[config.mk]
export PLATFORM = ihp-sg13g2
export DESIGN_NAME = pwm_counter_flat
export DESIGN_NICKNAME = d
export VERILOG_FILES = /design/src/rtl/pwm_pkg.sv /design/src/rtl/pwm_counter_if.sv /design/src/rtl/pwm_prescaler.sv /design/src/rtl/pwm_counter.sv /design/src/flat_wrapper.sv
export SDC_FILE = /design/constraint.sdc
export NUM_CORES = 1
export LEC_CHECK = 0
export ABC_CLOCK_PERIOD_IN_PS = 4200
export BUFFER_PORTS_ARGS = -buffer_cell sg13g2_buf_2
export CAP_MARGIN = 15
export CORE_ASPECT_RATIO = 1.25
export CORE_MARGIN = 17
export CORE_UTILIZATION = 45
export CTS_CLUSTER_DIAMETER = 60
export DETAILED_ROUTE_END_ITERATION = 12
export HOLD_SLACK_MARGIN = 0.12
export PLACE_DENSITY_LB_ADDON = 0.3
export SYNTH_ARGS = -nofsm -noshare
export SYNTH_HDL_FRONTEND = slang
export SYNTH_HIERARCHICAL = 1
export SYNTH_SLANG_ARGS = --single-unit
[constraint.sdc]
create_clock -name clk -period 4.2 [get_ports clk]
set_input_delay 0.42 -clock clk [delete_from_list [all_inputs] [get_ports clk]]
set_output_delay 0.42 -clock clk [all_outputs]
set_load 0.05 [all_outputs]
[src/rtl/pwm_pkg.sv]
// Shared definitions for the PWM time-base: default widths, count
// direction encodings, register-file bit positions and the per-cycle
// counter action encoding.
package pwm_pkg;

  // Default widths of the counter/period and the prescaler
  localparam int CNT_W_DEF = 16;
  localparam int PSC_W_DEF = 8;

  // Count direction as seen on upnotdown
  localparam logic DIR_UP   = 1'b1;
  localparam logic DIR_DOWN = 1'b0;

  // Functions-register encodings of the timer block
  localparam logic [1:0] FUNC_TIMEBASE = 2'b00;
  localparam logic [1:0] FUNC_CAPTURE  = 2'b01;
  localparam logic [1:0] FUNC_ONESHOT  = 2'b10;

  // Control-register bit positions
  localparam int CTRL_CNT_EN_BIT     = 0;
  localparam int CTRL_UPNOTDOWN_BIT  = 1;
  localparam int CTRL_FUNC_LSB       = 2;

  // What the counter does in a given cycle, in priority-resolved form
  typedef enum logic [2:0] {
    ACT_HOLD    = 3'd0,  // no tick: keep everything
    ACT_CLEAR   = 3'd1,  // cnt_reset strobe
    ACT_STOP    = 3'd2,  // disabled: hold count, shadow transparent
    ACT_INC     = 3'd3,  // up-count step
    ACT_DEC     = 3'd4,  // down-count step
    ACT_WRAP_UP = 3'd5,  // up-count reached period: wrap to 0
    ACT_WRAP_DN = 3'd6,  // down-count reached 0: reload period
    ACT_CLAMP   = 3'd7   // down-count above shrunk period: clamp
  } cnt_act_e;

endpackage

[src/rtl/pwm_counter_if.sv]
// Configuration and status bundle between the register file (master)
// and the PWM time-base counter (slave).
interface pwm_counter_if #(
  parameter int CNT_W = 16,
  parameter int PSC_W = 8
);

  logic             cnt_en;
  logic             cnt_reset;
  logic             upnotdown;
  logic [PSC_W-1:0] prescale;
  logic [CNT_W-1:0] period;
  logic [CNT_W-1:0] count_val;
  logic [CNT_W-1:0] period_active;
  logic             overflow;
  logic             underflow;

  modport master (
    output cnt_en, cnt_reset, upnotdown, prescale, period,
    input  count_val, period_active, overflow, underflow
  );

  modport slave (
    input  cnt_en, cnt_reset, upnotdown, prescale, period,
    output count_val, period_active, overflow, underflow
  );

endinterface

[src/rtl/pwm_prescaler.sv]
// Clock divider for the PWM time-base: issues one tick every
// prescale+1 enabled cycles. A smaller prescale written while the
// divider is already past it ticks at once instead of waiting for a
// 2^PSC_W rollover.
module pwm_prescaler #(
  parameter int PSC_W = 8
) (
  input  logic             clk,
  input  logic             rst_n,
  input  logic             cnt_en,
  input  logic             clr,
  input  logic [PSC_W-1:0] prescale,
  output logic             tick
);

  localparam logic [PSC_W-1:0] PSC_ZERO = {PSC_W{1'b0}};
  localparam logic [PSC_W-1:0] PSC_ONE  = {{(PSC_W-1){1'b0}}, 1'b1};

  logic [PSC_W-1:0] psc_cnt_r;
  logic [PSC_W-1:0] psc_cnt_nxt_s;
  logic             tick_s;

  // Tick detection and next divider value
  always_comb begin
    tick_s        = 1'b0;
    psc_cnt_nxt_s = psc_cnt_r;
    if (cnt_en && (psc_cnt_r >= prescale)) begin
      tick_s = 1'b1;
    end else begin
      tick_s = 1'b0;
    end
    if (!cnt_en || clr || tick_s) begin
      psc_cnt_nxt_s = PSC_ZERO;
    end else begin
      psc_cnt_nxt_s = psc_cnt_r + PSC_ONE;
    end
  end

  // Divider state register
  always_ff @(posedge clk or negedge rst_n) begin
    if (!rst_n) begin
      psc_cnt_r <= PSC_ZERO;
    end else begin
      psc_cnt_r <= psc_cnt_nxt_s;
    end
  end

  assign tick = tick_s;

endmodule

[src/rtl/pwm_counter.sv]
// PWM time-base counter: prescaled up/down counter with a shadowed
// period that is only reloaded at wrap, on cnt_reset or while stopped.
// Overflow/underflow are one-cycle registered pulses aligned with the
// post-wrap count value.
module pwm_counter
  import pwm_pkg::*;
#(
  parameter int CNT_W = CNT_W_DEF,
  parameter int PSC_W = PSC_W_DEF
) (
  input  logic          clk,
  input  logic          rst_n,
  pwm_counter_if.slave  bus
);

  localparam logic [CNT_W-1:0] CNT_ZERO = {CNT_W{1'b0}};
  localparam logic [CNT_W-1:0] CNT_ONE  = {{(CNT_W-1){1'b0}}, 1'b1};

  logic             tick_s;
  cnt_act_e         act_s;
  logic [CNT_W-1:0] count_r;
  logic [CNT_W-1:0] period_act_r;
  logic             overflow_r;
  logic             underflow_r;
  logic [CNT_W-1:0] count_nxt_s;
  logic [CNT_W-1:0] period_act_nxt_s;
  logic             overflow_nxt_s;
  logic             underflow_nxt_s;

  pwm_prescaler #(
    .PSC_W (PSC_W)
  ) u_prescaler (
    .clk      (clk),
    .rst_n    (rst_n),
    .cnt_en   (bus.cnt_en),
    .clr      (bus.cnt_reset),
    .prescale (bus.prescale),
    .tick     (tick_s)
  );

  // Resolve the cycle's action: clear beats stop beats tick beats hold
  always_comb begin
    act_s = ACT_HOLD;
    if (bus.cnt_reset) begin
      act_s = ACT_CLEAR;
    end else if (!bus.cnt_en) begin
      act_s = ACT_STOP;
    end else if (tick_s) begin
      if (bus.upnotdown == DIR_UP) begin
        if (count_r >= period_act_r) begin
          act_s = ACT_WRAP_UP;
        end else begin
          act_s = ACT_INC;
        end
      end else begin
        if (count_r == CNT_ZERO) begin
          act_s = ACT_WRAP_DN;
        end else if (count_r > period_act_r) begin
          act_s = ACT_CLAMP;
        end else begin
          act_s = ACT_DEC;
        end
      end
    end else begin
      act_s = ACT_HOLD;
    end
  end

  // Next count, shadow period and event pulses for the chosen action
  always_comb begin
    count_nxt_s      = count_r;
    period_act_nxt_s = period_act_r;
    overflow_nxt_s   = 1'b0;
    underflow_nxt_s  = 1'b0;
    case (act_s)
      ACT_CLEAR: begin
        count_nxt_s      = CNT_ZERO;
        period_act_nxt_s = bus.period;
      end
      ACT_STOP: begin
        period_act_nxt_s = bus.period;
      end
      ACT_INC: begin
        count_nxt_s = count_r + CNT_ONE;
      end
      ACT_DEC: begin
        count_nxt_s = count_r - CNT_ONE;
      end
      ACT_WRAP_UP: begin
        count_nxt_s      = CNT_ZERO;
        period_act_nxt_s = bus.period;
        overflow_nxt_s   = 1'b1;
      end
      ACT_WRAP_DN: begin
        // Reload from the new period so the shadow and count agree
        count_nxt_s      = bus.period;
        period_act_nxt_s = bus.period;
        underflow_nxt_s  = 1'b1;
      end
      ACT_CLAMP: begin
        count_nxt_s = period_act_r;
      end
      ACT_HOLD: begin
        count_nxt_s = count_r;
      end
      default: begin
        count_nxt_s = count_r;
      end
    endcase
  end

  // Output and shadow registers
  always_ff @(posedge clk or negedge rst_n) begin
    if (!rst_n) begin
      count_r      <= CNT_ZERO;
      period_act_r <= CNT_ZERO;
      overflow_r   <= 1'b0;
      underflow_r  <= 1'b0;
    end else begin
      count_r      <= count_nxt_s;
      period_act_r <= period_act_nxt_s;
      overflow_r   <= overflow_nxt_s;
      underflow_r  <= underflow_nxt_s;
    end
  end

  assign bus.count_val     = count_r;
  assign bus.period_active = period_act_r;
  assign bus.overflow      = overflow_r;
  assign bus.underflow     = underflow_r;

endmodule

[src/flat_wrapper.sv]
// flat-port wrapper written by rule: the top's interface ports become plain ports
module pwm_counter_flat import pwm_pkg::*;
#(
  parameter int CNT_W = CNT_W_DEF,
  parameter int PSC_W = PSC_W_DEF
)
  (clk, rst_n, bus_cnt_en, bus_cnt_reset, bus_upnotdown, bus_prescale, bus_period, bus_count_val, bus_period_active, bus_overflow, bus_underflow);
  pwm_counter_if #(.CNT_W(CNT_W), .PSC_W(PSC_W)) bus_i ();
  input  logic clk;
  input  logic rst_n;
  input wire logic [$bits(bus_i.cnt_en)-1:0] bus_cnt_en;
  input wire logic [$bits(bus_i.cnt_reset)-1:0] bus_cnt_reset;
  input wire logic [$bits(bus_i.upnotdown)-1:0] bus_upnotdown;
  input wire logic [$bits(bus_i.prescale)-1:0] bus_prescale;
  input wire logic [$bits(bus_i.period)-1:0] bus_period;
  output wire logic [$bits(bus_i.count_val)-1:0] bus_count_val;
  output wire logic [$bits(bus_i.period_active)-1:0] bus_period_active;
  output wire logic [$bits(bus_i.overflow)-1:0] bus_overflow;
  output wire logic [$bits(bus_i.underflow)-1:0] bus_underflow;
  assign bus_i.cnt_en = bus_cnt_en;
  assign bus_i.cnt_reset = bus_cnt_reset;
  assign bus_i.upnotdown = bus_upnotdown;
  assign bus_i.prescale = bus_prescale;
  assign bus_i.period = bus_period;
  assign bus_count_val = bus_i.count_val;
  assign bus_period_active = bus_i.period_active;
  assign bus_overflow = bus_i.overflow;
  assign bus_underflow = bus_i.underflow;
  pwm_counter #(.CNT_W(CNT_W), .PSC_W(PSC_W)) u_core (.clk(clk), .rst_n(rst_n), .bus(bus_i));
endmodule
# [Word level (Yosys, flattened, before mapping)]
# Index checks and enable logic that the tools add are counted.
[classes] addsub=3 multipliers=0 div_mod_pow=0 order_cmp=3 eq_ne=7 n_shift=0 mux=12 n_bitwise=0 reduce_logical=8
[op_table] cell="$pmux W16 S5" count=1
[op_table] cell="$mux W3" count=6
[op_table] cell="$add A16 B1 Y16 const B" count=1
[op_table] cell="$ge A16 B16 Y1" count=1
[op_table] cell="$gt A16 B16 Y1" count=1
[op_table] cell="$logic_not A16 Y1" count=1
[op_table] cell="$sub A16 B1 Y16 const B" count=1
[op_table] cell="$eq A3 B3 Y1 const B" count=4
[op_table] cell="$add A8 B1 Y8 const B" count=1
[op_table] cell="$ge A8 B8 Y1" count=1
[op_table] cell="$mux W8" count=1
[op_table] cell="$eq A3 B2 Y1 const B" count=2
[op_table] cell="$reduce_bool A5 Y1" count=1
[op_table] cell="$reduce_or A4 Y1" count=1
[op_table] cell="$eq A3 B1 Y1 const B" count=1
[op_table] cell="$mux W1" count=3
[op_table] cell="$logic_or A1 B1 Y1" count=2
[op_table] cell="$mux W2" count=1
[op_table] cell="$reduce_or A2 Y1" count=1
[op_table] cell="$logic_and A1 B1 Y1" count=1
[op_table] cell="$logic_not A1 Y1" count=1
[word_totals] reg_bits=42 latch_bits=0 ram_bits=0 mem_bits_ro=0 inputBits=29 word_cells=38 n_memories=0

# [Logic depth before layout (Yosys ltp)]
# Gate-level depths: netlist (run 1).
[logic_depth] ltp_word=10 depth_mapped=15

# [Hierarchy]
# The synthesis (run 1) kept the hierarchy.
[modules_own_cells] module="pwm_counter" instances=1 cells_each=399 area_each_um2=5691.4 seq_area_each_um2=1665.6
[modules_own_cells] module="pwm_prescaler" instances=1 cells_each=61 area_each_um2=883.6 seq_area_each_um2=391.9

# [Worst setup path before layout (run 1)]
# OpenSTA, ideal clock, no wires.
[synth_path] path_type="input to register" start="in bus_prescale[6]" end="reg u_core.count_r[7], in the netlist u_core/bus.count_val[7]" setup_ns=0.132 arrival_time_ns=2.095 required_ns=4.068 setup_slack_ns=1.973 path_stages=15 n_path_buf=3 path_cell_list="nand2b_1 > nor2b_1 > a221oi_1 > o21ai_1 > a21oi_2 > and2_1 > nand2_1 > nor2_1 > and2_1 > buf_1 > buf_2 > buf_1 > a21oi_1 > o21ai_1 > nand4_1"
[synth_between] elab_chain_cells=9
[synth_lines] element="start: declaration" line="flat_wrapper.sv:14" source="input wire logic [$bits(bus_i.prescale)-1:0] bus_prescale;"
[synth_lines] element="$ge A8 B8 Y1 *" line="pwm_prescaler.sv:27" source="if (cnt_en && (psc_cnt_r >= prescale)) begin"
[synth_lines] element="$logic_and A1 B1 Y1 *" line="pwm_prescaler.sv:27"
[synth_lines] element="$mux W1 *" line="pwm_prescaler.sv:27"
[synth_lines] element="net u_core.tick_s" line="pwm_counter.sv:19" source="logic tick_s;"
[synth_lines] element="$mux W3 *" line="pwm_counter.sv:48" source="end else if (tick_s) begin"
[synth_lines] element="$mux W3 *" line="pwm_counter.sv:46" source="end else if (!bus.cnt_en) begin"
[synth_lines] element="$mux W3 *" line="pwm_counter.sv:44" source="if (bus.cnt_reset) begin"
[synth_lines] element="$eq A3 B1 Y1 / $eq A3 B3 Y1 (equally long branches)" line="pwm_counter.sv:75" source="case (act_s)"
[synth_lines] element="$reduce_or A2 Y1 (no line)"
[synth_lines] element="$pmux W16 S5 / $reduce_bool A5 Y1 (equally long branches)"
[synth_lines] element="end signal: assignment" line="pwm_counter.sv:120" source="count_r <= count_nxt_s;"
[synth_lines] element="end: declaration" line="pwm_counter.sv:21" source="logic [CNT_W-1:0] count_r;"
# Mark *: on every way through the listed nets, which the timed path passes. The rest lies on a longest branch.
# A chain may end at the register's enable or synchronous reset.

# [Worst setup path after layout (run 1)]
[layout_path] start="reg u_core.period_act_r[10], in the netlist u_core/bus.period_active[10]" end="reg u_core.period_act_r[4], in the netlist u_core/bus.period_active[4]"
[layout_between] elab_chain_cells=9
[layout_lines] element="start: declaration" line="pwm_counter.sv:22" source="logic [CNT_W-1:0] period_act_r;"
[layout_lines] element="start signal: assignment" line="pwm_counter.sv:121" source="period_act_r <= period_act_nxt_s;"
[layout_lines] element="$gt A16 B16 Y1" line="pwm_counter.sv:58" source="end else if (count_r > period_act_r) begin"
[layout_lines] element="$mux W2" line="pwm_counter.sv:58"
[layout_lines] element="$mux W3" line="pwm_counter.sv:56" source="if (count_r == CNT_ZERO) begin"
[layout_lines] element="$mux W3 *" line="pwm_counter.sv:49" source="if (bus.upnotdown == DIR_UP) begin"
[layout_lines] element="$mux W3 *" line="pwm_counter.sv:48"
[layout_lines] element="$mux W3 *" line="pwm_counter.sv:46"
[layout_lines] element="$mux W3 *" line="pwm_counter.sv:44"
[layout_lines] element="$eq A3 B1 Y1 (tied with other cells)" line="pwm_counter.sv:75"
[layout_lines] element="$reduce_or A4 Y1 (no line) *"
# Mark *: on every way between the ends. The rest lies on a longest branch, timed or not.

==> impl_metrics.env, run 1 <==
export IMPL_synthCells=460
export IMPL_hpwlAfterDp_microns=11900
export IMPL_routed_via_count=3721
export IMPL_post_route_drc_count=0
export IMPL_hp_start="u_core/u_prescaler/psc_cnt_r[0]"
export IMPL_max_cap_violations=0
export IMPL_layout_cells_excl_fill=536
export IMPL_ctsLongestPathBuffers=2
export IMPL_initial_utilization_pct=46.2
export IMPL_final_layout_size_suffix_gt1_share_pct=17.7
export IMPL_detailedRoute_firstIterationViolations=287
export IMPL_worstSetupEndpointType="flop"
export IMPL_floorplan_die_height_microns=169
export IMPL_hold_class="flop to flop"
export IMPL_yosys_cell_types_count=38
export IMPL_final_period_demand_of_the_worst_path_ps=2430
export IMPL_layout_cells_most_common_list="buf_2 (62), nand2_1 (50), buf_1 (46)"
export IMPL_clock_latency_ps=240
export IMPL_hold_viol=0
export IMPL_setup_total_negative_slack_ps=0
export IMPL_gr_total_overflow=0
export IMPL_post_synth_cell_area_avg_sq_um=14.3
export IMPL_power_density_mw_per_mm2=129
export IMPL_rr_worst_depth=8
export IMPL_num_io_pins=63
export IMPL_final_setup_fails=0
export IMPL_static_leakage_power_uw=0.481
export IMPL_postCtsSetupRepairBufs=0
export IMPL_pins_over_their_fanout_limit=0
export IMPL_dieArea_sq_mm=0.0240
export IMPL_timing_hold_worst_path_depth=1
export IMPL_synth_seq_area_share_pct=31.3
export IMPL_critical_path_reg2reg_endpoint="u_core/bus.period_active[4]"
export IMPL_reg_to_reg_start="u_core/bus.period_active[10]"
export IMPL_syn2layout_area_growth_pct=5.77
export IMPL_grt_pass1_vias=3640
export IMPL_most_used_flip_flop_cell_after_synthesis="dfrbpq_1"
export IMPL_die_w_microns=142
export IMPL_detail_route_vias_per_cell=6.94
export IMPL_slew_at_the_pin_with_the_worst_max_slew_slack_ps=747
export IMPL_clock_root_buffer="buf_4"
export IMPL_clock_skew_ps=6.68
export IMPL_grt_antenna_before_repair=0
export IMPL_first_pass_grt_wire_length_microns=23700
export IMPL_ctsHoldBuffers=0
export IMPL_status="completed"
export IMPL_crit_path_start_kind="flop"
export IMPL_synth_ff_latch_count=42
export IMPL_synth_fp_nets=489
export IMPL_gpl_congestion=0.490
export IMPL_numCtsBuffers=9
export IMPL_global_route_usage_over_all_layers_pct=8.66
export IMPL_layout_cell_area_non_filler_sq_mm=0.00695
export IMPL_post_cts_sizing=0
export IMPL_fmax_mhz=412
export IMPL_postLayoutSetupSlackWorst_ps=1770
export IMPL_num_nets_final=561
export IMPL_timing_critical_path_from="u_core/bus.period_active[10]"
export IMPL_port_buffers=62
export IMPL_timing_worst_setup_path_type="flop to flop"
export IMPL_timing_critical_path_arrival_ps=2550
export IMPL_peakVddDrop_v=0.00176
export IMPL_ff2ff_setup_slack_ps=1770
export IMPL_rows=35
export IMPL_placed_area_sq_mm=0.00679
export IMPL_tritoncts_clock_tree="done"
export IMPL_pin_count_of_the_biggest_net_entering_global_routing=9
export IMPL_worst_endpoint_required_ps=4320
export IMPL_unrepaired_setup_endpoints_after_global_routing="false"
export IMPL_final_common_cell="buf_2"
export IMPL_htree_num_levels=3
export IMPL_tap_cell_count=0
export IMPL_number_of_cells_in_the_design_after_placement=521
export IMPL_critical_path_peak_fanout=8
export IMPL_cts_sink_count=42
export IMPL_wl_per_cell_microns=28.3
export IMPL_placeable_core_area_sq_mm=0.0142
export IMPL_drt_wl_total_microns=15200
export IMPL_drtAntennaViolNets=0
export IMPL_fin_util_pct=48.9
export IMPL_antennaDiodeCount=0
export IMPL_syn_cell_area_sq_mm=0.00658
export IMPL_first_pass_iters=5
export IMPL_clk_pin_slew_ps=50
export IMPL_drv_slew=0
export IMPL_layout_worst_path_cycle_share_pct=57.8
export IMPL_yosysWarnings=5
export IMPL_place_ws_ps=1540
export IMPL_timing_max_slew_rel_slack_pct=70.2
export IMPL_endpoint="u_core/bus.period_active[4]"
-- area by class of cell --
cell class	instances	area (sq um)
Clock inverter	6	32.7
Fill cell	867	7270
Timing Repair Buffer	108	896
Inverter	20	109
Clock buffer	9	131
Sequential cell	42	2060
Multi-Input combinational cell	351	3730
-- sequential cells by signal (all words and copies together), names as in the netlist --
register and cells:
u_core/bus.count_val 16, u_core/bus.period_active 16, u_core/u_prescaler/psc_cnt_r 8, u_core/bus.overflow 1
u_core/bus.underflow 1
-- power breakdown --
part	switching [uW]	total, uW	internal, uW
Sequential	15.8	570	554
Clock	102	186	83.2
Combinational	90.7	143	51.9
-- metal layers --
metal	part of all wire [%]	GRT usage, %	wire [microns]	vias up
Metal3	42	12.9	6380	167
Metal2	53	22.5	8020	1715
Metal5	0	0	0	-
Metal1	-	-	-	1839
Metal4	5.2	0.227	794	0
-- cell usage after synthesis, types with 5 or more instances --
| master | number | share of area [%] |
|---|---|---|
| a21o_1 | 7 | 1.4 |
| a21oi_1 | 20 | 2.8 |
| a221oi_1 | 18 | 4.0 |
| a22oi_1 | 11 | 1.8 |
| and2_1 | 13 | 1.8 |
| and4_1 | 8 | 1.8 |
| buf_1 | 10 | 1.1 |
| buf_2 | 10 | 1.4 |
| buf_4 | 18 | 4.0 |
| buf_8 | 7 | 2.5 |
| dfrbpq_1 | 42 | 31 |
| inv_1 | 20 | 1.7 |
| mux2_1 | 11 | 3.0 |
| nand2_1 | 50 | 5.5 |
| nand2b_1 | 18 | 2.5 |
| nand3_1 | 20 | 2.8 |
| nand4_1 | 23 | 3.8 |
| nor2_1 | 20 | 2.2 |
| nor2b_1 | 8 | 1.1 |
| nor3_1 | 15 | 2.1 |
| nor4_1 | 7 | 1.2 |
| nor4_2 | 6 | 2.0 |
| o21ai_1 | 42 | 5.8 |
| or2_1 | 5 | 0.69 |
| or4_1 | 5 | 1.1 |
| or4_2 | 7 | 1.7 |
| xor2_1 | 14 | 3.1 |
-- through the flow --
| stage | power [uW] | hold slack [ps] |
|---|---|---|
| 2_1_floorplan | 679 | 286 |
| 3_3_place_gp | 715 | 316 |
| 3_5_place_dp | 719 | 315 |
| 4_1_cts | 900 | 327 |
| 5_1_grt | 930 | 319 |
| 6_report | 898 | 327 |
-- worst max-delay path, stage by stage, from the launching register on --
cell	delay, ps
dfrbpq_1	270
xor2_1	110
nor4_2	260
nand4_1	240
a21oi_2	160
nor4_2	140
o21ai_1	620
buf_1	300
mux2_1	200
-- how the worst min path moves through the flow --
| stage | to |
|---|---|
| after floorplan | u_core/u_prescaler/psc_cnt_r[0] |
| after global placement | u_core/u_prescaler/psc_cnt_r[0] |
| after detailed placement | u_core/u_prescaler/psc_cnt_r[0] |
| after CTS | u_core/u_prescaler/psc_cnt_r[0] |
| after global routing | u_core/bus.period_active[5] |
| final | u_core/u_prescaler/psc_cnt_r[0] |
-- cells by family (layout without fill, tap and decap cells) --
family	count (synthesis)	after routing	synth area share [%]
flip-flops	42	42	31.3
buffers and inverters	67	143	12.0
XOR/XNOR	18	18	3.97
AO/OA/AOI/OAI	102	102	16.6
multiplexers	11	11	3.04
AND/OR/NAND/NOR	220	220	33.1
Power figures use the tool's default switching activity.
==> inputs of run 2 (changes only) <==
Settings changed: ABC_CLOCK_PERIOD_IN_PS 4200 to 2009.
Clock period 4.2 ns to 2.01 ns, I/O delays scaled along.
==> run 2 against run 1 <==
  * Sequential power is 110% higher
  * Via count is 5.3% higher
  * Register-to-register slack worse by 1700 ps
  * Final cell count is 9.1% higher
  * Cell area is 7.9% higher
  * First-iteration DRC count is 6.3% higher
==> impl_metrics.env, run 2 (same netlist as run 1, synthesis figures left out) <==
export IMPL_status="completed"
export IMPL_number_of_cells_in_the_design_after_placement=555
export IMPL_rows=35
export IMPL_first_pass_iters=4
export IMPL_pins_over_their_fanout_limit=0
export IMPL_initial_utilization_pct=46.2
export IMPL_route_metal4_wl_microns=931
export IMPL_layout_cells_excl_fill=585
export IMPL_postLayoutSetupSlackWorst_ps=83.6
export IMPL_die_w_microns=142
export IMPL_drt_wl_total_microns=15700
export IMPL_global_route_usage_over_all_layers_pct=8.98
export IMPL_grt_pass1_vias=3807
export IMPL_detail_route_vias_per_cell=6.70
export IMPL_clk_pin_slew_ps=50
export IMPL_cp_slowest_cell="nor4_2"
export IMPL_drv_slew=0
export IMPL_numCtsBuffers=9
export IMPL_htree_num_levels=3
export IMPL_worst_hold_slack_ps=157
export IMPL_clock_latency_ps=240
export IMPL_syn2layout_area_growth_pct=14.2
export IMPL_gpl_congestion=0.488
export IMPL_tap_cell_count=0
export IMPL_post_route_drc_count=0
export IMPL_drtAntennaViolNets=0
export IMPL_critical_path_peak_fanout=5
export IMPL_static_leakage_power_uw=0.456
export IMPL_routed_via_count=3920
export IMPL_hold_viol=0
export IMPL_cts_sink_count=42
export IMPL_timing_critical_path_arrival_ps=2050
export IMPL_gr_total_overflow=0
export IMPL_pin_count_of_the_biggest_net_entering_global_routing=9
export IMPL_num_nets_final=610
export IMPL_hpwlAfterDp_microns=12300
export IMPL_final_period_demand_of_the_worst_path_ps=1930
export IMPL_final_common_cell="buf_2"
export IMPL_dieArea_sq_mm=0.0240
export IMPL_slew_at_the_pin_with_the_worst_max_slew_slack_ps=405
export IMPL_hold_class="input pin to flop"
export IMPL_power_density_mw_per_mm2=253
export IMPL_floorplan_die_height_microns=169
export IMPL_final_setup_fails=0
export IMPL_clock_root_buffer="buf_4"
export IMPL_num_io_pins=63
export IMPL_multiInputGateArea_sq_mm=0.00376
export IMPL_post_route_metal2_wirelength_microns=8260
export IMPL_timing_max_slew_rel_slack_pct=83.9
export IMPL_fillers=850
export IMPL_peakVddDrop_v=0.00592
export IMPL_routed_wl_metal3_microns=6460
export IMPL_layout_worst_path_cycle_share_pct=95.8
export IMPL_worst_endpoint_required_ps=2130
export IMPL_first_pass_grt_wire_length_microns=24500
export IMPL_detailedRoute_firstIterationViolations=305
export IMPL_place_ws_ps=-16.1
export IMPL_crit_family="simple AND/OR/NAND/NOR gates"
export IMPL_max_cap_violations=0
export IMPL_area_sequential_sq_mm=0.00206
export IMPL_port_buffers=62
export IMPL_crit_path_start_kind="flop"
export IMPL_clock_skew_ps=9.08
export IMPL_tritoncts_clock_tree="done"
export IMPL_timing_worst_setup_path_type="flop to flop"
export IMPL_ctsLongestPathBuffers=2
export IMPL_layout_cells_most_common_list="buf_2 (76), buf_1 (71), nand2_1 (48)"
export IMPL_wl_per_cell_microns=26.8
export IMPL_crit_chain="xor2_1 > nor4_2 > nand4_1 > buf_2 > or3_1 > buf_1 > nand2_1 > nand2b_1 > o21ai_1 > or4_1"
export IMPL_crit_buf_inv=2
export IMPL_final_layout_size_suffix_gt1_share_pct=21.7
export IMPL_biggest_cell_delay_along_the_critical_path_ps=260
export IMPL_antennaDiodeCount=0
export IMPL_grt_antenna_before_repair=0
export IMPL_placeable_core_area_sq_mm=0.0142
export IMPL_fmax_mhz=519
export IMPL_worstSetupEndpointType="flop"
-- run 2: metrics by stage --
| step | util (%) | instance area [sq um] | setup TNS (ps) | total power, uW |
|---|---|---|---|---|
| 2_1_floorplan | - | 6580 | 0 | 1420 |
| 3_3_place_gp | 50.1 | 7130 | 0 | 1510 |
| 3_5_place_dp | 50.1 | 7130 | -16.1 | 1510 |
| 4_1_cts | 51.9 | 7380 | 0 | 1910 |
| 5_1_grt | 52.8 | 7510 | -54.9 | 1980 |
| 6_report | 52.8 | 7510 | 0 | 1900 |
-- run 2: power by group --
| group | internal [uW] | total [uW] | switching [uW] |
|---|---|---|---|
| Combinational | 123 | 320 | 196 |
| Clock | 174 | 390 | 216 |
| Sequential | 1160 | 1190 | 30.5 |
| Total | 1460 | 1900 | 443 |
-- run 2: area by class of cell --
| cell class | count | share of cell area (%) |
|---|---|---|
| clock buffers | 9 | 1.74 |
| clock inverters | 6 | 0.435 |
| inverters | 20 | 1.45 |
| multi-input cells | 351 | 50.2 |
| flip-flops and latches | 42 | 27.5 |
| repair buffers | 157 | 18.7 |
-- run 2: repair_timing --
item                       CTS  global route
setup buffers                1             9
pin swaps                    1            13
hold buffers                 5             0
setup endpoints to repair    2            27
cloned                       0             0
gates resized for setup      1            17
hold endpoints to repair     5             0
-- run 2: path summary, 6_finish.rpt --
kind / to / depth (start not counted) / from / slack (ps)
hold / removal: u_core/bus.period_active[1] / 2 / bus_period[1] / 160
min in group asynchronous: u_core/bus.period_active[1] / 1 / rst_n / 210
max in group asynchronous: u_core/u_prescaler/psc_cnt_r[1] / 3 / rst_n / 1230
setup reg to reg: u_core/bus.count_val[10] / 10 / u_core/bus.period_active[15] / 80
hold reg to reg: u_core/bus.period_active[2] / 2 / u_core/bus.period_active[2] / 360
setup / recovery: u_core/bus.count_val[10] / 10 / u_core/bus.period_active[15] / 80
-- run 2: layer usage --
metal / global-route usage, % / part of all wire [%] / vias up
Metal1: - / - / 1939
Metal2: 23.4 / 53 / 1824
Metal3: 13.3 / 41 / 155
Metal4: 0.303 / 5.9 / 2
Metal5: 0 / 0.089 / -
==> inputs of run 3 (changes only) <==
Settings changed: PLACE_DENSITY set to 0.79, PLACE_DENSITY_LB_ADDON 0.3 to not set.
==> run 3 against run 2 <==
  * Non-clock buffer count decreased by 4
  * Critical path depth increased by 1
  * Sequential power about the same
  * Combinational power about the same
  * Register-to-register slack got worse by 20 ps
  * Global-route usage decreased by 0.13 points
  * Die area unchanged
  * Highest routed layer unchanged
==> impl_metrics.env, run 3 (same netlist as run 1, synthesis figures left out) <==
export IMPL_status="completed"
export IMPL_setup_total_negative_slack_ps=0
export IMPL_detail_route_vias_per_cell=6.82
export IMPL_worst_endpoint_required_ps=2130
export IMPL_ctsLongestPathBuffers=2
export IMPL_static_leakage_power_uw=0.458
export IMPL_layout_cells_most_common_list="buf_1 (71), buf_2 (70), nand2_1 (49)"
export IMPL_clk_pin_slew_ps=50
export IMPL_max_cap_violations=0
export IMPL_number_of_cells_in_the_design_after_placement=546
export IMPL_worstSetupEndpointType="flop"
export IMPL_first_pass_iters=4
export IMPL_pin_count_of_the_biggest_net_entering_global_routing=9
export IMPL_place_ws_ps=-51.4
export IMPL_drt_wl_total_microns=15500
export IMPL_fin_util_pct=52.4
export IMPL_hold_class="input pin to flop"
export IMPL_dieArea_sq_mm=0.0240
export IMPL_die_w_microns=142
export IMPL_first_pass_grt_wire_length_microns=24300
export IMPL_biggest_cell_delay_along_the_critical_path_ps=300
export IMPL_slew_at_the_pin_with_the_worst_max_slew_slack_ps=354
export IMPL_timing_critical_path_from="u_core/bus.count_val[11]"
export IMPL_critical_path_peak_fanout=5
export IMPL_timing_max_slew_rel_slack_pct=85.9
export IMPL_route_metal4_wl_microns=1420
export IMPL_reg_to_reg_start="u_core/bus.count_val[11]"
export IMPL_drtAntennaViolNets=0
export IMPL_num_nets_final=606
export IMPL_pins_over_their_fanout_limit=0
export IMPL_tap_cell_count=0
export IMPL_port_buffers=62
export IMPL_clock_skew_ps=4.75
export IMPL_fillers=849
export IMPL_gr_total_overflow=0
export IMPL_numCtsBuffers=9
export IMPL_timing_worst_setup_path_type="flop to flop"
export IMPL_global_route_usage_over_all_layers_pct=8.85
export IMPL_final_layout_size_suffix_gt1_share_pct=22.2
export IMPL_drv_slew=0
export IMPL_layout_worst_path_cycle_share_pct=96.9
export IMPL_detailedRoute_firstIterationViolations=359
export IMPL_final_common_cell="buf_1"
export IMPL_antennaDiodeCount=0
export IMPL_syn2layout_area_growth_pct=13.3
export IMPL_timing_critical_path_arrival_ps=2070
export IMPL_cp_slowest_cell="nor4_2"
export IMPL_tritoncts_clock_tree="done"
export IMPL_routed_via_count=3961
export IMPL_layout_cells_excl_fill=581
export IMPL_cts_sink_count=42
export IMPL_crit_chain="xor2_1 > buf_1 > a221oi_1 > a22oi_1 > nor2b_1 > nor4_2 > buf_4 > buf_8 > nand4_1 > and4_1 > or4_1"
export IMPL_gpl_congestion=0.485
export IMPL_layout_cell_area_non_filler_sq_mm=0.00745
export IMPL_peakVddDrop_v=0.00375
export IMPL_postLayoutSetupSlackWorst_ps=63.1
export IMPL_wl_per_cell_microns=26.7
export IMPL_power_density_mw_per_mm2=254
export IMPL_final_period_demand_of_the_worst_path_ps=1950
export IMPL_placeable_core_area_sq_mm=0.0142
export IMPL_initial_utilization_pct=46.2
export IMPL_unrepaired_setup_endpoints_after_global_routing="true"
export IMPL_clock_latency_ps=240
export IMPL_hp_start="bus_period[15]"
export IMPL_rows=35
export IMPL_clock_root_buffer="buf_4"
export IMPL_hpwlAfterDp_microns=12200
export IMPL_crit_path_start_kind="flop"
export IMPL_fmax_mhz=514
export IMPL_grt_pass1_vias=3726
export IMPL_post_route_drc_count=0
export IMPL_floorplan_die_height_microns=169
export IMPL_num_io_pins=63
export IMPL_routed_wl_metal3_microns=6190
export IMPL_placed_area_sq_mm=0.00701
export IMPL_hold_viol=0
export IMPL_final_setup_fails=0
export IMPL_htree_num_levels=3
export IMPL_post_route_metal2_wirelength_microns=7920
export IMPL_grt_antenna_before_repair=0
-- run 3: cell count changes in the layout (fill, tap and decap cells not counted), sizes merged --
cell,before,now
buf,161,160
dlygate4sd3,5,2
-- run 3: power breakdown --
group | switching, uW | internal (uW)
Sequential | 34.0 | 1160
Clock | 200 | 173
Combinational | 196 | 122
-- run 3: cell type report --
| cell class | count | area, sq um | area share (%) |
|---|---|---|---|
| multi-input combinational | 351 | 3750 | 50.4 |
| sequential | 42 | 2080 | 27.9 |
| timing repair buffer | 153 | 1350 | 18.1 |
| clock buffer | 9 | 131 | 1.75 |
| inverter | 20 | 109 | 1.46 |
| clock inverter | 6 | 32.7 | 0.438 |
-- run 3: timing repair --
item	in CTS	in global routing
setup buffers	1	17
hold endpoints to repair	2	0
gates resized for setup	2	28
pin swaps	1	15
hold buffers	2	0
endpoints found under the setup margin	8	26
-- run 3: per-stage QoR --
stage | power (uW) | hold WS, ps
floorplan | 1420 | 286
global placement | 1500 | 306
detailed placement | 1510 | 320
CTS | 1890 | 123
global route | 1960 | 121
finish | 1890 | 138
-- run 3: worst paths after layout --
check	endpoint	slack [ps]	depth (start not counted)
hold / removal	u_core/bus.period_active[15]	140	3
setup reg to reg	u_core/bus.count_val[14]	60	11
hold reg to reg	u_core/u_prescaler/psc_cnt_r[0]	300	1
min in group asynchronous	u_core/bus.count_val[14]	190	1
setup / recovery	u_core/bus.count_val[14]	60	11
max in group asynchronous	u_core/bus.period_active[5]	1260	3
-- run 3: critical path: cells and delay by family (launching register included) --
kind	cells	cell delay, ps
flip-flops	1	210
XOR/XNOR	1	150
AND/OR/NAND/NOR	5	910
buffers and inverters	3	380
AO/OA/AOI/OAI	2	190
-- run 3: metal layers --
layer   GRT usage (%)  up-vias  part of all wire, %
Metal4           1.65        6                  9.1
Metal1              -     1929                    -
Metal5              0        -                0.051
Metal3           12.4      212                   40
Metal2           22.6     1814                   51
